<file path="config.mk">
export PLATFORM = ihp-sg13g2
export DESIGN_NAME = nested_index_counter
export DESIGN_NICKNAME = d
export VERILOG_FILES = /design/src/rtl/nested_index_counter.sv
export SDC_FILE = /design/constraint.sdc
export NUM_CORES = 1
export LEC_CHECK = 0
export BUFFER_PORTS_ARGS = -buffer_cell sg13g2_buf_2
export CAP_MARGIN = 5
export CORE_UTILIZATION = 39
export DETAILED_ROUTE_END_ITERATION = 6
export GPL_TIMING_DRIVEN = 0
export HOLD_SLACK_MARGIN = 0.02
export PLACE_DENSITY = 0.63
export SYNTH_ARGS = -nofsm -noshare
export SYNTH_HDL_FRONTEND = slang
export SYNTH_SLANG_ARGS = --single-unit
</file>
<file path="constraint.sdc">
create_clock -name clk -period 6.1 [get_ports clk]
set_input_delay 0.61 -clock clk [delete_from_list [all_inputs] [get_ports clk]]
set_output_delay 0.61 -clock clk [all_outputs]
set_load 0.02 [all_outputs]
</file>
<file path="src/rtl/nested_index_counter.sv">
// Chained multi-level loop index counter (level 0 innermost) with programmable
// per-level limits, carry ripple, per-level wrap pulses and a sticky done flag.
module nested_index_counter #(
  parameter int word_size = 16,
  parameter int levels    = 3,
  parameter int sel_width = 2,
  parameter int increment = 1
) (
  input  logic                        clk,
  input  logic                        rst,
  input  logic                        write_en,
  input  logic                        limit_we,
  input  logic [sel_width-1:0]        sel,
  input  logic [word_size-1:0]        data_in,
  input  logic                        inc,
  input  logic                        clr,
  output logic [levels*word_size-1:0] data_out,
  output logic [levels-1:0]           wrap,
  output logic                        done
);

  localparam logic [word_size:0] inner_step = (word_size+1)'(increment);
  localparam logic [word_size:0] outer_step = (word_size+1)'(1);

  logic [word_size-1:0] count     [levels];
  logic [word_size-1:0] limit     [levels];
  logic [word_size-1:0] count_nxt [levels];
  logic [word_size:0]   res       [levels];
  logic [levels-1:0]    carry;
  logic                 ripple;
  logic                 sel_valid;

  // One level's step: {carry, next}. The extra bit keeps full-scale overflow
  // visible, and a count already above its limit also wraps to zero.
  function automatic logic [word_size:0] step_level(
    input logic [word_size-1:0] cnt,
    input logic [word_size:0]   step,
    input logic [word_size-1:0] lim
  );
    logic [word_size:0] cand;
    cand = {1'b0, cnt} + step;
    if (cand > {1'b0, lim})
      return {1'b1, {word_size{1'b0}}};
    return cand;
  endfunction

  assign sel_valid = (int'(sel) < levels);

  always_comb begin
    carry  = '0;
    ripple = 1'b1;
    for (int l = 0; l < levels; l++) begin
      res[l]       = step_level(count[l], (l == 0) ? inner_step : outer_step, limit[l]);
      count_nxt[l] = count[l];
      if (ripple) begin
        count_nxt[l] = res[l][word_size-1:0];
        carry[l]     = res[l][word_size];
      end
      ripple = carry[l];
    end
  end

  always_ff @(posedge clk or negedge rst) begin
    if (!rst) begin
      for (int l = 0; l < levels; l++) begin
        count[l] <= '0;
        limit[l] <= '1;
      end
      wrap <= '0;
      done <= 1'b0;
    end else if (clr) begin
      for (int l = 0; l < levels; l++)
        count[l] <= '0;
      wrap <= '0;
      done <= 1'b0;
    end else if (inc) begin
      for (int l = 0; l < levels; l++)
        count[l] <= count_nxt[l];
      wrap <= carry;
      if (carry[levels-1])
        done <= 1'b1;
    end else begin
      wrap <= '0;
      if (write_en && sel_valid) begin
        count[sel] <= data_in;
        done       <= 1'b0;
      end
      if (limit_we && sel_valid)
        limit[sel] <= data_in;
    end
  end

  for (genvar g = 0; g < levels; g++) begin : g_out
    assign data_out[g*word_size +: word_size] = count[g];
  end

endmodule

</file>
# Yosys cells after proc, flatten, opt, wreduce, memory -nomap -nowiden
# Index checks and enable logic that the tools add are counted.
dict set report classes {
  reduce_logical 8
  n_lt_le_gt_ge 6
  n_eq_ne 3
  bitwise_logic 3
  addsub 3
  mux 26
}
# cell count
set op_table {}
lappend op_table {{two-way mux 48 bit} 3}
lappend op_table {{two-way mux 17 bit} 6}
lappend op_table {{bitwise mux 48 bit} 2}
lappend op_table {{adder 16 x 1 -> 17 bit (second input constant)} 3}
lappend op_table {{greater-than comparator 17 x 16 -> 1 bit} 3}
lappend op_table {{two-way mux 16 bit} 3}
lappend op_table {{demux 16 bit (select 2 bit)} 1}
lappend op_table {{two-way mux 1 bit} 9}
lappend op_table {{!= test 3 x 1 -> 1 bit (second input constant)} 3}
lappend op_table {{two-way mux 3 bit} 2}
lappend op_table {{AND reduction 2 bit} 3}
lappend op_table {{greater-or-equal comparator 3 bit (second input constant)} 1}
lappend op_table {{logical AND 1 bit} 3}
lappend op_table {{< comparator 3 x 1 -> 1 bit (second input constant)} 1}
lappend op_table {{NOT 2 -> 3 bit} 1}
lappend op_table {{AND reduction 3 bit} 1}
lappend op_table {{nonzero test 3 bit} 1}
lappend op_table {{< comparator 2 bit (second input constant)} 1}
lappend op_table {{NOT 1 bit} 2}
dict set report word_totals {
  in_bits 24
  out_inout_bits 52
  elab_cells 57
  reg_bits 100
}

# Depth between registers and ports, before layout
# Gate-level depths: netlist of the first run.
dict set report logic_depth {
  depth_word 9
  ltp_mapped 15
  depth_no_buf 10
}

# Worst setup path after synthesis of the first run
# OpenSTA, ideal clock, no wires.
dict set report synth_path {
  kind {register -> register}
  startpoint {reg count, in the netlist data_out[18]}
  endpoint {reg count, in the netlist data_out[36]}
  arrival_time_ns 1.999
  slack_ns 3.982
  setup_ns 0.119
  synth_period_minus_slack_ns 2.118
  path_buffers 3
  stages_incl_launch_ff 14
  required_time_ns 5.981
  path_cell_list {dfrbpq_1 buf_16 nand4_1 nor3_2 xor2_1 a21o_1 or4_1 nand4_1 nand4_1 a221oi_1 buf_8 buf_16 a21oi_2 a21o_1}
}
dict set report synth_via {
  elab_chain_len 7
}
# item line
set synth_rtl {}
lappend synth_rtl {{start, declared} 25} ;# logic [word_size-1:0] count [levels];
lappend synth_rtl {{start signal, assigned by index} 78} ;# count[l] <= count_nxt[l];
lappend synth_rtl {{start signal, assigned by index} 85} ;# count[sel] <= data_in;
lappend synth_rtl {{adder 16 x 1 -> 17 bit *} 41} ;# cand = {1'b0, cnt} + step;
lappend synth_rtl {{greater-than comparator 17 x 16 -> 1 bit} 42} ;# if (cand > {1'b0, lim})
lappend synth_rtl {{two-way mux 1 bit} 42}
lappend synth_rtl {{two-way mux 17 bit *} 44} ;# return cand;
lappend synth_rtl {{two-way mux 1 bit *} 55} ;# if (ripple) begin
lappend synth_rtl {{!= test 3 x 1 -> 1 bit (no source line) *} -}
lappend synth_rtl {{AND reduction 2 bit (no source line) *} -}
# Mark *: on every way between the ends. The rest lies on a longest branch, timed or not.
# A chain may end at the register's enable or synchronous reset.

# Final worst setup path of the first run
dict set report layout_path {
  startpoint {reg count, in the netlist data_out[2]}
  endpoint {reg count, in the netlist data_out[29]}
}
dict set report layout_via {
  elab_chain_len 6
}
# item line
set layout_rtl {}
lappend layout_rtl {{adder 16 x 1 -> 17 bit *} 41}
lappend layout_rtl {{greater-than comparator 17 x 16 -> 1 bit} 42}
lappend layout_rtl {{two-way mux 1 bit} 42}
lappend layout_rtl {{two-way mux 17 bit *} 44}
lappend layout_rtl {{!= test 3 x 1 -> 1 bit (no source line) *} -}
lappend layout_rtl {{AND reduction 2 bit (no source line) *} -}
# Marks and branches as above.

==> key figures, run 1 <==
GRT
  – Number of global-route vias before repair: roughly 7000
  – GRT Resource Usage Total: approximately a tenth
  – First-pass GRT wire length: 50300 µm
  – Total grt overflow: 0
  – Initial antenna violation count: 0
  – Largest net degree at the start of global routing: 17

Yosys
  – Register area share after synthesis: 38.44%
  – Dominant cell type by area after synthesis: dfrbpq_1
  – Synthesized flop and latch total: 100
  – Mapped Nets: a little over 900
  – Top cell type's share of synthesized area: about 38%
  – Count leader, synth: o21ai_1
  – Top_reg_cell synth: dfrbpq_1
  – Area contributors post-synth: dfrbpq_1, o21ai_1, nand2_1
  – Most frequent cells after synthesis: o21ai_1, nand2_1, dfrbpq_1, nor2_1, buf_1
  – Synth cell types: 35
  – Post-Synthesis Cell Area: 12750 µm²
  – Cells after synthesis: 907
  – Mapped Avg Cell Area: 14.05 µm²
  – Yosys warning total: 1

Clock tree
  – # clock sinks: 100
  – Post_cts resized: 0
  – Root buf cell: buf_8
  – Bufs on Longest Clock Path: 2
  – Num CTS Buffers: 17
  – Post-CTS setup buffers: 0
  – Clock slew at reported path FFs: 0.03 ns
  – Clock Latency Late Sink: around 0.30 ns
  – H-tree depth: 4
  – CTS Hold Bufs: 0
  – CTS tree: built

Timing
  – Fin crit period: 3.328 ns
  – Slew margin rel.: 85.26%
  – Unrepaired setup endpoints after global routing: false
  – Setup TNS: 0 ns
  – Max Fclk: between 0.3 and 0.4 GHz
  – Clk_skew: ~0.0031 ns
  – Fin crit share: 54.56%
  – Worst-Margin Slew: approximately 0.37 ns
  – Max-fanout violation count: 1
  – Max Slew Vio Count: 0
  – Final setup viols: 0
  – Fin. Hold Viols: 0

Routing
  – WL per Instance: 31.20 µm
  – Residual DRC: 0
  – Via/cell ratio: 6.928
  – Initial DRC count: 529
  – Top Metal Used: Metal5
  – DR vias: 7427
  – Final WL: ~33000 µm
  – Metal3 WL: 14530 µm
  – Wl on Metal2: 16840 µm
  – Antenna-violating nets left: 0
  – Routed wl Metal4: 2030 µm
  – DRT Pass-1 Iters: 5

Setup path
  – CP Launch Type: flop
  – Crit-path slowest cell: nor4_2
  – Worst-path cell chain: buf_8 > buf_1 > nand4_1 > buf_4 > buf_1 > nor4_2 > mux2_1 > o21ai_1 > nand3_1 > a22oi_1 > nor2_2 > a221oi_1 > buf_4 > buf_1 > buf_8 > buf_1 > nand3b_1 > nand4_1
  – Critical Path RT: 6.26 ns
  – CP Capture Type: flop
  – CP arrival: approximately 3.5 ns
  – Slowest stage delay, CP: between 0.2 and 0.3 ns
  – Crit-path max FO: 8
  – Setup CP Type: flop to flop
  – Most frequent CP cell: buf_1

Power
  – Power Density: 131.3 nW/µm²
  – Leakage: 1164 nW
  – Peak VDD IR: 0.002528 V

Cells and area
  – Nets: about 1100
  – Non-Filler Instances: roughly 1100
  – Inserted Diodes: 0
  – Layout area overhead: 15.09%
  – Share of cells above drive strength 1: ~14%
  – Post-route cell area: 14670 µm²
  – Fillcell total: 1985

Floorplan
  – Initial Utilization: 39.75%
  – Io pins: 76
  – Die span in y: 215.8 µm
  – Die W: around 220 µm
  – Die footprint: roughly 47000 µm²
  – Tapcells: 0
  – Core area: around 32000 µm²
  – FP Rows: 47

Placement
  – DP HPWL: 25910 µm
  – DP Cell Count: 1043
  – Placed instance area: 13850 µm²
  – Number of port buffers: 67
  – Gpl congestion: 0.4831

Job
  – Max-Cap Viols: 0

Status
  – Outcome: complete, but fails checks
  – Failing checks: max-fanout violations

Worst hold path
  – Worst hold path type: flop to flop
## worst paths after layout
kind / startpoint / endpoint / slack, ns / cells after the start
worst max-delay path: data_out[2]$_DFFE_PN0P_ / data_out[29]$_DFFE_PN0P_ / 2.77 / 18
worst min-delay path: limit[8]$_DFFE_PN1P_ / limit[8]$_DFFE_PN1P_ / 0.29 / 2
worst max register to register: data_out[2]$_DFFE_PN0P_ / data_out[29]$_DFFE_PN0P_ / 2.77 / 18
worst min register to register: limit[8]$_DFFE_PN1P_ / limit[8]$_DFFE_PN1P_ / 0.29 / 2
max in group asynchronous: rst / limit[16]$_DFFE_PN1P_ / 4.80 / 4
min in group asynchronous: rst / data_out[5]$_DFFE_PN0P_ / 0.72 / 2
## cell families after synthesis
| family | count (synthesis) | share of synthesized area, % |
|---|---|---|
| xor gates and xnor gates | 17 | 1.936 |
| and+or+nand+nor | 396 | 28.44 |
| DFF | 100 | 38.44 |
| muxes | 5 | 0.7118 |
| buffers and inverters | 137 | 10.68 |
| AOI/OAI and AO/OA | 252 | 19.79 |
## critical path, delay by kind of cell, from the launching register on
kind / cells / cell delay [ns]
AO/OA/AOI/OAI: 3 / 0.47
flip-flops: 1 / 0.20
buffers and inverters: 8 / 1.23
multiplexers: 1 / 0.22
AND/OR/NAND/NOR: 6 / 1.05
## final cells by class
type | instances | area (µm²) | share of cell area [%]
Buffer | 99 | 1154 | 7.866
Clock buffer | 17 | 749.3 | 5.108
Clock inverter | 12 | 65.32 | 0.4453
Inverter | 38 | 206.8 | 1.410
Multi-Input combinational cell | 670 | 6486 | 44.22
Sequential cell | 100 | 4899 | 33.40
Timing Repair Buffer | 136 | 1109 | 7.557
## power by group
group / total [W] / switching [W] / internal [W]
Combinational: 0.000276 / 0.000166 / 0.000111
Sequential: 0.00104 / 0.0000424 / 0.000994
Clock: 0.000612 / 0.000213 / 0.000399
## state kept, by name, indices dropped and copies added, names as in the netlist
| signal | flops |
|---|---|
| data_out | 48 |
| done | 1 |
| limit | 48 |
| wrap | 3 |
## placed cells by master (no fill, tap or decap), drive strengths merged
cell    count
a21o       10
a21oi      42
a221oi     19
a22oi      42
and2       37
and3       10
and4        9
buf       252
dfrbpq    100
inv        50
mux2        5
nand2     111
nand2b      8
nand3      36
nand3b      9
nand4      26
nor2       58
nor2b      22
nor3       36
nor4       14
o21ai     139
or2         8
or3         4
or4         8
xnor2      11
xor2        6
## metrics by stage
| stage | setup slack (ns) | hold WS [ns] | total power (W) | util [%] |
|---|---|---|---|---|
| after global routing | 2.514 | 0.2993 | 0.001997 | 45.75 |
| after floorplan | 3.982 | 0.2625 | 0.001216 | - |
| final | 2.772 | 0.2874 | 0.001925 | 45.75 |
| after detailed placement | 2.803 | 0.2781 | 0.001317 | 43.21 |
| after global placement | 3.560 | 0.2727 | 0.001303 | 41.65 |
| after CTS | 2.729 | 0.2866 | 0.001933 | 45.75 |
## metal layers
metal,vias to the layer above,track usage [%]
Metal4,4,0.5792
Metal5,-,0
Metal3,319,14.75
Metal2,3519,24.23
Metal1,3585,-
No activity file was read; power rests on OpenSTA's default activity.
==> run 2: changes to the inputs <==
--- a/config.mk
+++ b/config.mk
@@ -11,7 +11,7 @@
 export DETAILED_ROUTE_END_ITERATION = 6
 export GPL_TIMING_DRIVEN = 0
 export HOLD_SLACK_MARGIN = 0.02
-export PLACE_DENSITY = 0.63
+export PLACE_DENSITY = 0.65
 export SYNTH_ARGS = -nofsm -noshare
 export SYNTH_HDL_FRONTEND = slang
 export SYNTH_SLANG_ARGS = --single-unit
==> constraint.sdc (replaced) <==
create_clock -name clk -period 2.8 [get_ports clk]
set_input_delay 0.28 -clock clk [delete_from_list [all_inputs] [get_ports clk]]
set_output_delay 0.28 -clock clk [all_outputs]
set_load 0.02 [all_outputs]
==> run 2 against run 1 <==
Effect of this change: die area did not move; the flow still finishes with violations (max-fanout violations); clock power rose by 120%; register-to-register slack got worse by 2.6 ns.
==> key figures, run 2 (synthesized netlist as in run 1, its figures left out) <==
Status
  – Outcome: complete, but fails checks
  – Failing checks: max-fanout violations

Power
  – Switching part of the total: 21.76%
  – Leakage: 1148 nW
  – Peak VDD IR: 0.01211 V
  – Part of the power in registers: 53.7%
  – Power Density: 279.9 nW/µm²
  – Internal: 0.003288 W
  – Switch Pwr: 0.0009147 W
  – Comb power frac: ~15%
  – Clk pwr share: 31.5%

Setup path
  – Slack of the worst reg-to-reg path: 0.17 ns
  – CP Capture Type: flop
  – Critical Path RT: 2.97 ns
  – Worst-path cell chain: buf_8 > buf_2 > nand4_1 > buf_4 > buf_4 > nor4_2 > buf_2 > xor2_1 > a22oi_1 > nand3_1 > a221oi_1 > buf_2 > buf_1 > nor3_1 > a221oi_1 > buf_8 > buf_16 > buf_2 > a221oi_1 > a21oi_2
  – Most frequent CP cell: buf_2
  – Slowest stage delay, CP: 0.21 ns
  – CP Launch Type: flop
  – Worst Setup SP: data_out[2]$_DFFE_PN0P_
  – Setup CP Type: flop to flop
  – Worst Reg-to-Reg Cells: 20
  – Crit-path max FO: 8
  – Worst r2r dst: data_out[32]$_DFFE_PN0P_
  – R2r startpoint: data_out[2]$_DFFE_PN0P_
  – Worst setup path endpoint: data_out[32]$_DFFE_PN0P_
  – CP arrival: between 2 and 3 ns
  – Crit-path slowest cell: nor4_2

Routing
  – Initial DRC count: 551
  – Final WL: 33850 µm
  – DRT Pass-1 Iters: 5
  – Via/cell ratio: 6.723
  – Residual DRC: 0
  – DR vias: between 7000 and 8000
  – WL per Instance: between 30 and 40 µm
  – Antenna-violating nets left: 0

GRT
  – GRT Max-Usage Layer: Metal2
  – First-pass GRT wire length: 50620 µm
  – GRT Resource Usage Total: 9.692%
  – GRT Metal2 Usage: 24.42%
  – Total grt overflow: 0
  – Grt Metal3 use: between 10% and 20%
  – Largest net degree at the start of global routing: 17
  – Metal4 Usage GRT: 0.5222%
  – Number of global-route vias before repair: a little over 7000
  – Initial antenna violation count: 0

Cells and area
  – Most common cell after layout, fill and taps aside: o21ai_1
  – Share of cells above drive strength 1: 15.75%
  – Layout area overhead: 17.85%
  – Most frequent cells in the layout: o21ai_1, buf_1, nand2_1
  – Non-Filler Instances: 1105
  – Nets: roughly 1100
  – Inserted Diodes: 0

Floorplan
  – Initial Utilization: 39.75%
  – Tapcells: 0
  – Core area: 32060 µm²
  – FP Rows: 47
  – Die W: 215.8 µm
  – Io pins: 76
  – Die span in y: 215.8 µm
  – Die footprint: 46560 µm²

Placement
  – DP Cell Count: 1043
  – Setup WS pre-CTS: -0.5130 ns
  – Gpl congestion: 0.4790
  – DP HPWL: 25840 µm
  – Number of port buffers: between 60 and 70

Timing
  – Clk_skew: about 0.0033 ns
  – Slew margin rel.: 88.59%
  – Fin crit share: between 90% and 100%
  – Fin crit period: about 2.6 ns
  – Final worst slack: 0.1659 ns
  – Fin Hold WS: 0.1787 ns
  – Max Slew Vio Count: 0
  – Final setup viols: 0
  – Fin. Hold Viols: 0
  – Worst-Margin Slew: 0.2861 ns
  – Max-fanout violation count: 1
  – Max Fclk: ~0.38 GHz

Job
  – Max-Cap Viols: 0

Clock tree
  – # clock sinks: 100
  – Clock Latency Late Sink: 0.30 ns
  – CTS tree: built
  – Bufs on Longest Clock Path: 2
  – CTS Hold Bufs: 0
  – H-tree depth: 4
  – Clock slew at reported path FFs: 0.03 ns
  – Root buf cell: buf_8
  – Num CTS Buffers: 17

Worst hold path
  – Worst hold path type: input pin to flop
run 2: cell types whose count changed in the layout (fill, tap and decap cells not counted), sizes merged:
cell	previous run	this run
buf	252	285
run 2: final cells by class:
type                            count  area [µm²]
Buffer                             99        1154
Sequential cell                   100        4899
Inverter                           38       206.8
Timing Repair Buffer              169        1439
Fill cell                        1964       17040
Multi-Input combinational cell    670        6508
Clock inverter                     12       65.32
Clock buffer                       17       749.3
run 2: stage by stage:
step	utilization (%)	TNS (ns)	instance area, µm²	total power [W]
2_1_floorplan	-	0	12750	0.002648
3_3_place_gp	41.65	0	13350	0.002835
3_5_place_dp	43.21	-8.885	13850	0.002869
4_1_cts	46.25	0	14830	0.004213
5_1_grt	46.85	-0.003389	15020	0.004360
6_report	46.85	0	15020	0.004204
run 2: what timing repair did:
action                     CTS  global route
pin swaps                   11            14
gates resized for setup      6            19
setup endpoints to repair   36            32
gates cloned                 0             0
setup buffers               16            17
run 2: power by group through the flow:
stage / clock (W) / sequential (W) / combinational [W]
finish: 0.00133 / 0.00226 / 0.000621
global route: 0.00140 / 0.00227 / 0.000687
CTS: 0.00135 / 0.00226 / 0.000611
detailed placement: 0 / 0.00227 / 0.000595
global placement: 0 / 0.00228 / 0.000560
floorplan: 0 / 0.00227 / 0.000376
run 2: how the worst min path moves through the flow:
stage / startpoint / endpoint / slack, ns / depth (start not counted)
2_1_floorplan: limit[21]$_DFFE_PN1P_ / limit[21]$_DFFE_PN1P_ / 0.26 / 2
3_3_place_gp: limit[21]$_DFFE_PN1P_ / limit[21]$_DFFE_PN1P_ / 0.27 / 2
3_5_place_dp: limit[21]$_DFFE_PN1P_ / limit[21]$_DFFE_PN1P_ / 0.28 / 2
4_1_cts: data_in[1] / limit[33]$_DFFE_PN1P_ / 0.15 / 2
5_1_grt: data_in[1] / limit[33]$_DFFE_PN1P_ / 0.15 / 2
6_report: data_in[1] / limit[33]$_DFFE_PN1P_ / 0.18 / 2
run 2: worst max-delay path: cells and delay by family (launching register included):
family | cells | cell delay (ns)
buffers and inverters | 10 | 1.16
XOR/XNOR | 1 | 0.06
AO/OA/AOI/OAI | 5 | 0.57
flip-flops | 1 | 0.20
AND/OR/NAND/NOR | 4 | 0.51
run 2: routing by layer:
metal	up-vias	wire length, µm
Metal1	3659	-
Metal2	3456	17080
Metal3	306	14390
Metal4	8	2297
Metal5	-	82
==> run 3: changes to the inputs <==
--- a/config.mk
+++ b/config.mk
@@ -8,10 +8,12 @@
 export BUFFER_PORTS_ARGS = -buffer_cell sg13g2_buf_2
 export CAP_MARGIN = 5
 export CORE_UTILIZATION = 39
+export CTS_BUF_LIST = sg13g2_buf_8 sg13g2_buf_16
 export DETAILED_ROUTE_END_ITERATION = 6
 export GPL_TIMING_DRIVEN = 0
 export HOLD_SLACK_MARGIN = 0.02
 export PLACE_DENSITY = 0.65
+export SETUP_SLACK_MARGIN = 0.3
 export SYNTH_ARGS = -nofsm -noshare
 export SYNTH_HDL_FRONTEND = slang
 export SYNTH_SLANG_ARGS = --single-unit
==> run 3 against run 2 <==
Effect of this change: the flow still finishes with violations (max-fanout violations); worst setup slack improved by 0.18 ns; total power rose by 1.7%; non-clock buffer count rose by 48; fmax rose by 7.3%; critical path type unchanged; critical endpoint is now data_out[18]$_DFFE_PN0P_; largest cell class unchanged.
==> key figures, run 3 (synthesized netlist as in run 1, its figures left out) <==
Clock tree
  – # clock sinks: 100
  – Clock slew at reported path FFs: 0.03 ns
  – Bufs on Longest Clock Path: 2
  – H-tree depth: 4
  – CTS tree: built
  – Num CTS Buffers: 17
  – Clock Latency Late Sink: 0.30 ns
  – CTS Hold Bufs: 0
  – Root buf cell: buf_8

Floorplan
  – Die span in y: ~220 µm
  – Initial Utilization: 39.75%
  – Io pins: 76
  – Die W: between 200 and 250 µm
  – Core area: 32060 µm²
  – FP Rows: between 40 and 50
  – Tapcells: 0
  – Die footprint: around 47000 µm²

Power
  – Leakage: 1114 nW
  – Clk pwr share: 31.1%
  – Peak VDD IR: just over 0.005 V
  – Pwr Total: 0.004275 W
  – Switch Pwr: 0.0009339 W
  – Switching part of the total: 21.84%
  – Comb power frac: 16.0%
  – Part of the power in registers: 52.9%
  – Power Density: 268.9 nW/µm²
  – Internal: between 0.003 and 0.004 W

GRT
  – First-pass GRT wire length: between 50000 and 60000 µm
  – GRT Resource Usage Total: under 10%
  – Total grt overflow: 0
  – Initial antenna violation count: 0
  – Number of global-route vias before repair: 7134
  – Largest net degree at the start of global routing: 17

Routing
  – Routed wl Metal4: 2393 µm
  – Initial DRC count: between 600 and 700
  – WL per Instance: between 30 and 40 µm
  – Metal3 WL: about 15000 µm
  – Residual DRC: 0
  – DRT Pass-1 Iters: 5
  – DR vias: 7673
  – Antenna-violating nets left: 0
  – Final WL: 34850 µm
  – Wl on Metal2: roughly 18000 µm
  – Via/cell ratio: ~6.7

Cells and area
  – Most common cell after layout, fill and taps aside: buf_1
  – Most frequent cells in the layout: buf_1, o21ai_1, nand2_1
  – Nets: 1167
  – Share of cells above drive strength 1: roughly 18%
  – Multi-input logic area: approximately 6500 µm²
  – Layout area overhead: 24.75%
  – Fillcell total: approximately 1900
  – Register area: 4913 µm²
  – Inserted Diodes: 0
  – Non-Filler Instances: 1153

Status
  – Outcome: complete, but fails checks
  – Failing checks: max-fanout violations

Setup path
  – Worst setup path endpoint: data_out[18]$_DFFE_PN0P_
  – R2r startpoint: data_out[2]$_DFFE_PN0P_
  – CP Launch Type: flop
  – Critical Path RT: 2.97 ns
  – Worst r2r dst: data_out[18]$_DFFE_PN0P_
  – Setup CP Type: flop to flop
  – Worst Setup SP: data_out[2]$_DFFE_PN0P_
  – Crit-path max FO: 8
  – Slack of the worst reg-to-reg path: approximately 0.35 ns
  – Worst Reg-to-Reg Cells: 20
  – CP arrival: 2.63 ns
  – CP Capture Type: flop

Timing
  – Fin Hold WS: 0.1725 ns
  – Slew margin rel.: 88.46%
  – Fin. Hold Viols: 0
  – Max Slew Vio Count: 0
  – Final setup viols: 0
  – Unrepaired setup endpoints after global routing: true
  – Fin crit share: 87.66%
  – Max-fanout violation count: 1
  – Clk_skew: 0.002961 ns
  – Worst-Margin Slew: ~0.29 ns
  – Fin crit period: 2.455 ns
  – Max Fclk: between 0.4 and 0.5 GHz

Placement
  – Number of port buffers: 67
  – DP HPWL: 25840 µm
  – DP Cell Count: ~1000
  – Gpl congestion: 0.4790

Worst hold path
  – Worst hold path type: input pin to flop

Job
  – Max-Cap Viols: 0
[run 3: what timing repair did]
item                                   CTS  global route
endpoints found under the hold margin    0             0
gates resized for setup                 35            52
pin swaps                               19            45
setup endpoints to repair               51            46
setup buffers                           30            51
[run 3: layout make-up]
cell class / count / area share [%]
Multi-Input combinational cell: 670 / 40.97
Sequential cell: 100 / 30.90
Timing Repair Buffer: 217 / 14.29
Buffer: 99 / 7.417
Clock buffer: 17 / 4.712
Inverter: 38 / 1.301
Clock inverter: 12 / 0.4108
[run 3: how the worst min path moves through the flow]
stage,cells after the start,to,start,slack [ns]
floorplan,2,limit[21]$_DFFE_PN1P_,limit[21]$_DFFE_PN1P_,0.26
global placement,2,limit[21]$_DFFE_PN1P_,limit[21]$_DFFE_PN1P_,0.27
detailed placement,2,limit[21]$_DFFE_PN1P_,limit[21]$_DFFE_PN1P_,0.28
CTS,2,limit[33]$_DFFE_PN1P_,data_in[1],0.15
global route,2,limit[33]$_DFFE_PN1P_,data_in[1],0.15
finish,2,limit[33]$_DFFE_PN1P_,data_in[1],0.17
[run 3: critical path, stage by stage (launching register included)]
cell and delay (ns):
dfrbpq_2 0.19, buf_8 0.07, buf_16 0.06, nand4_1 0.11, buf_4 0.12, buf_16 0.08
nor4_2 0.21, buf_2 0.14, xor2_1 0.06, a22oi_1 0.08, nand3_1 0.09, a221oi_1 0.11
buf_2 0.13, nor2_2 0.06, a221oi_1 0.21, buf_4 0.17, buf_16 0.08, buf_16 0.07
buf_1 0.10, nand3b_1 0.09, nand4_1 0.09
[run 3: power by group through the flow]
stage | Sequential, W | Combinational [W] | Clock (W)
floorplan | 0.00227 | 0.000376 | 0
global placement | 0.00228 | 0.000560 | 0
detailed placement | 0.00227 | 0.000595 | 0
CTS | 0.00226 | 0.000622 | 0.00135
global route | 0.00228 | 0.000751 | 0.00140
finish | 0.00226 | 0.000685 | 0.00133
[run 3: per-stage QoR]
stage | cell area [µm²] | setup TNS, ns | setup WS (ns) | utilization (%)
final | 15900 | 0 | 0.3454 | 49.59
after global routing | 15900 | 0 | 0.2075 | 49.59
after CTS | 15040 | 0 | 0.2917 | 46.92
after detailed placement | 13850 | -8.885 | -0.5130 | 43.21
after global placement | 13350 | 0 | 0.2445 | 41.65
after floorplan | 12750 | 0 | 0.6820 | -
[run 3: layer usage]
layer   track usage [%]  up-vias  part of all wire, %
Metal2            25.05     3538                   51
Metal4           0.2564        8                  6.9
Metal5                0        -                0.083
Metal1                -     3751                    -
Metal3            14.84      376                   42
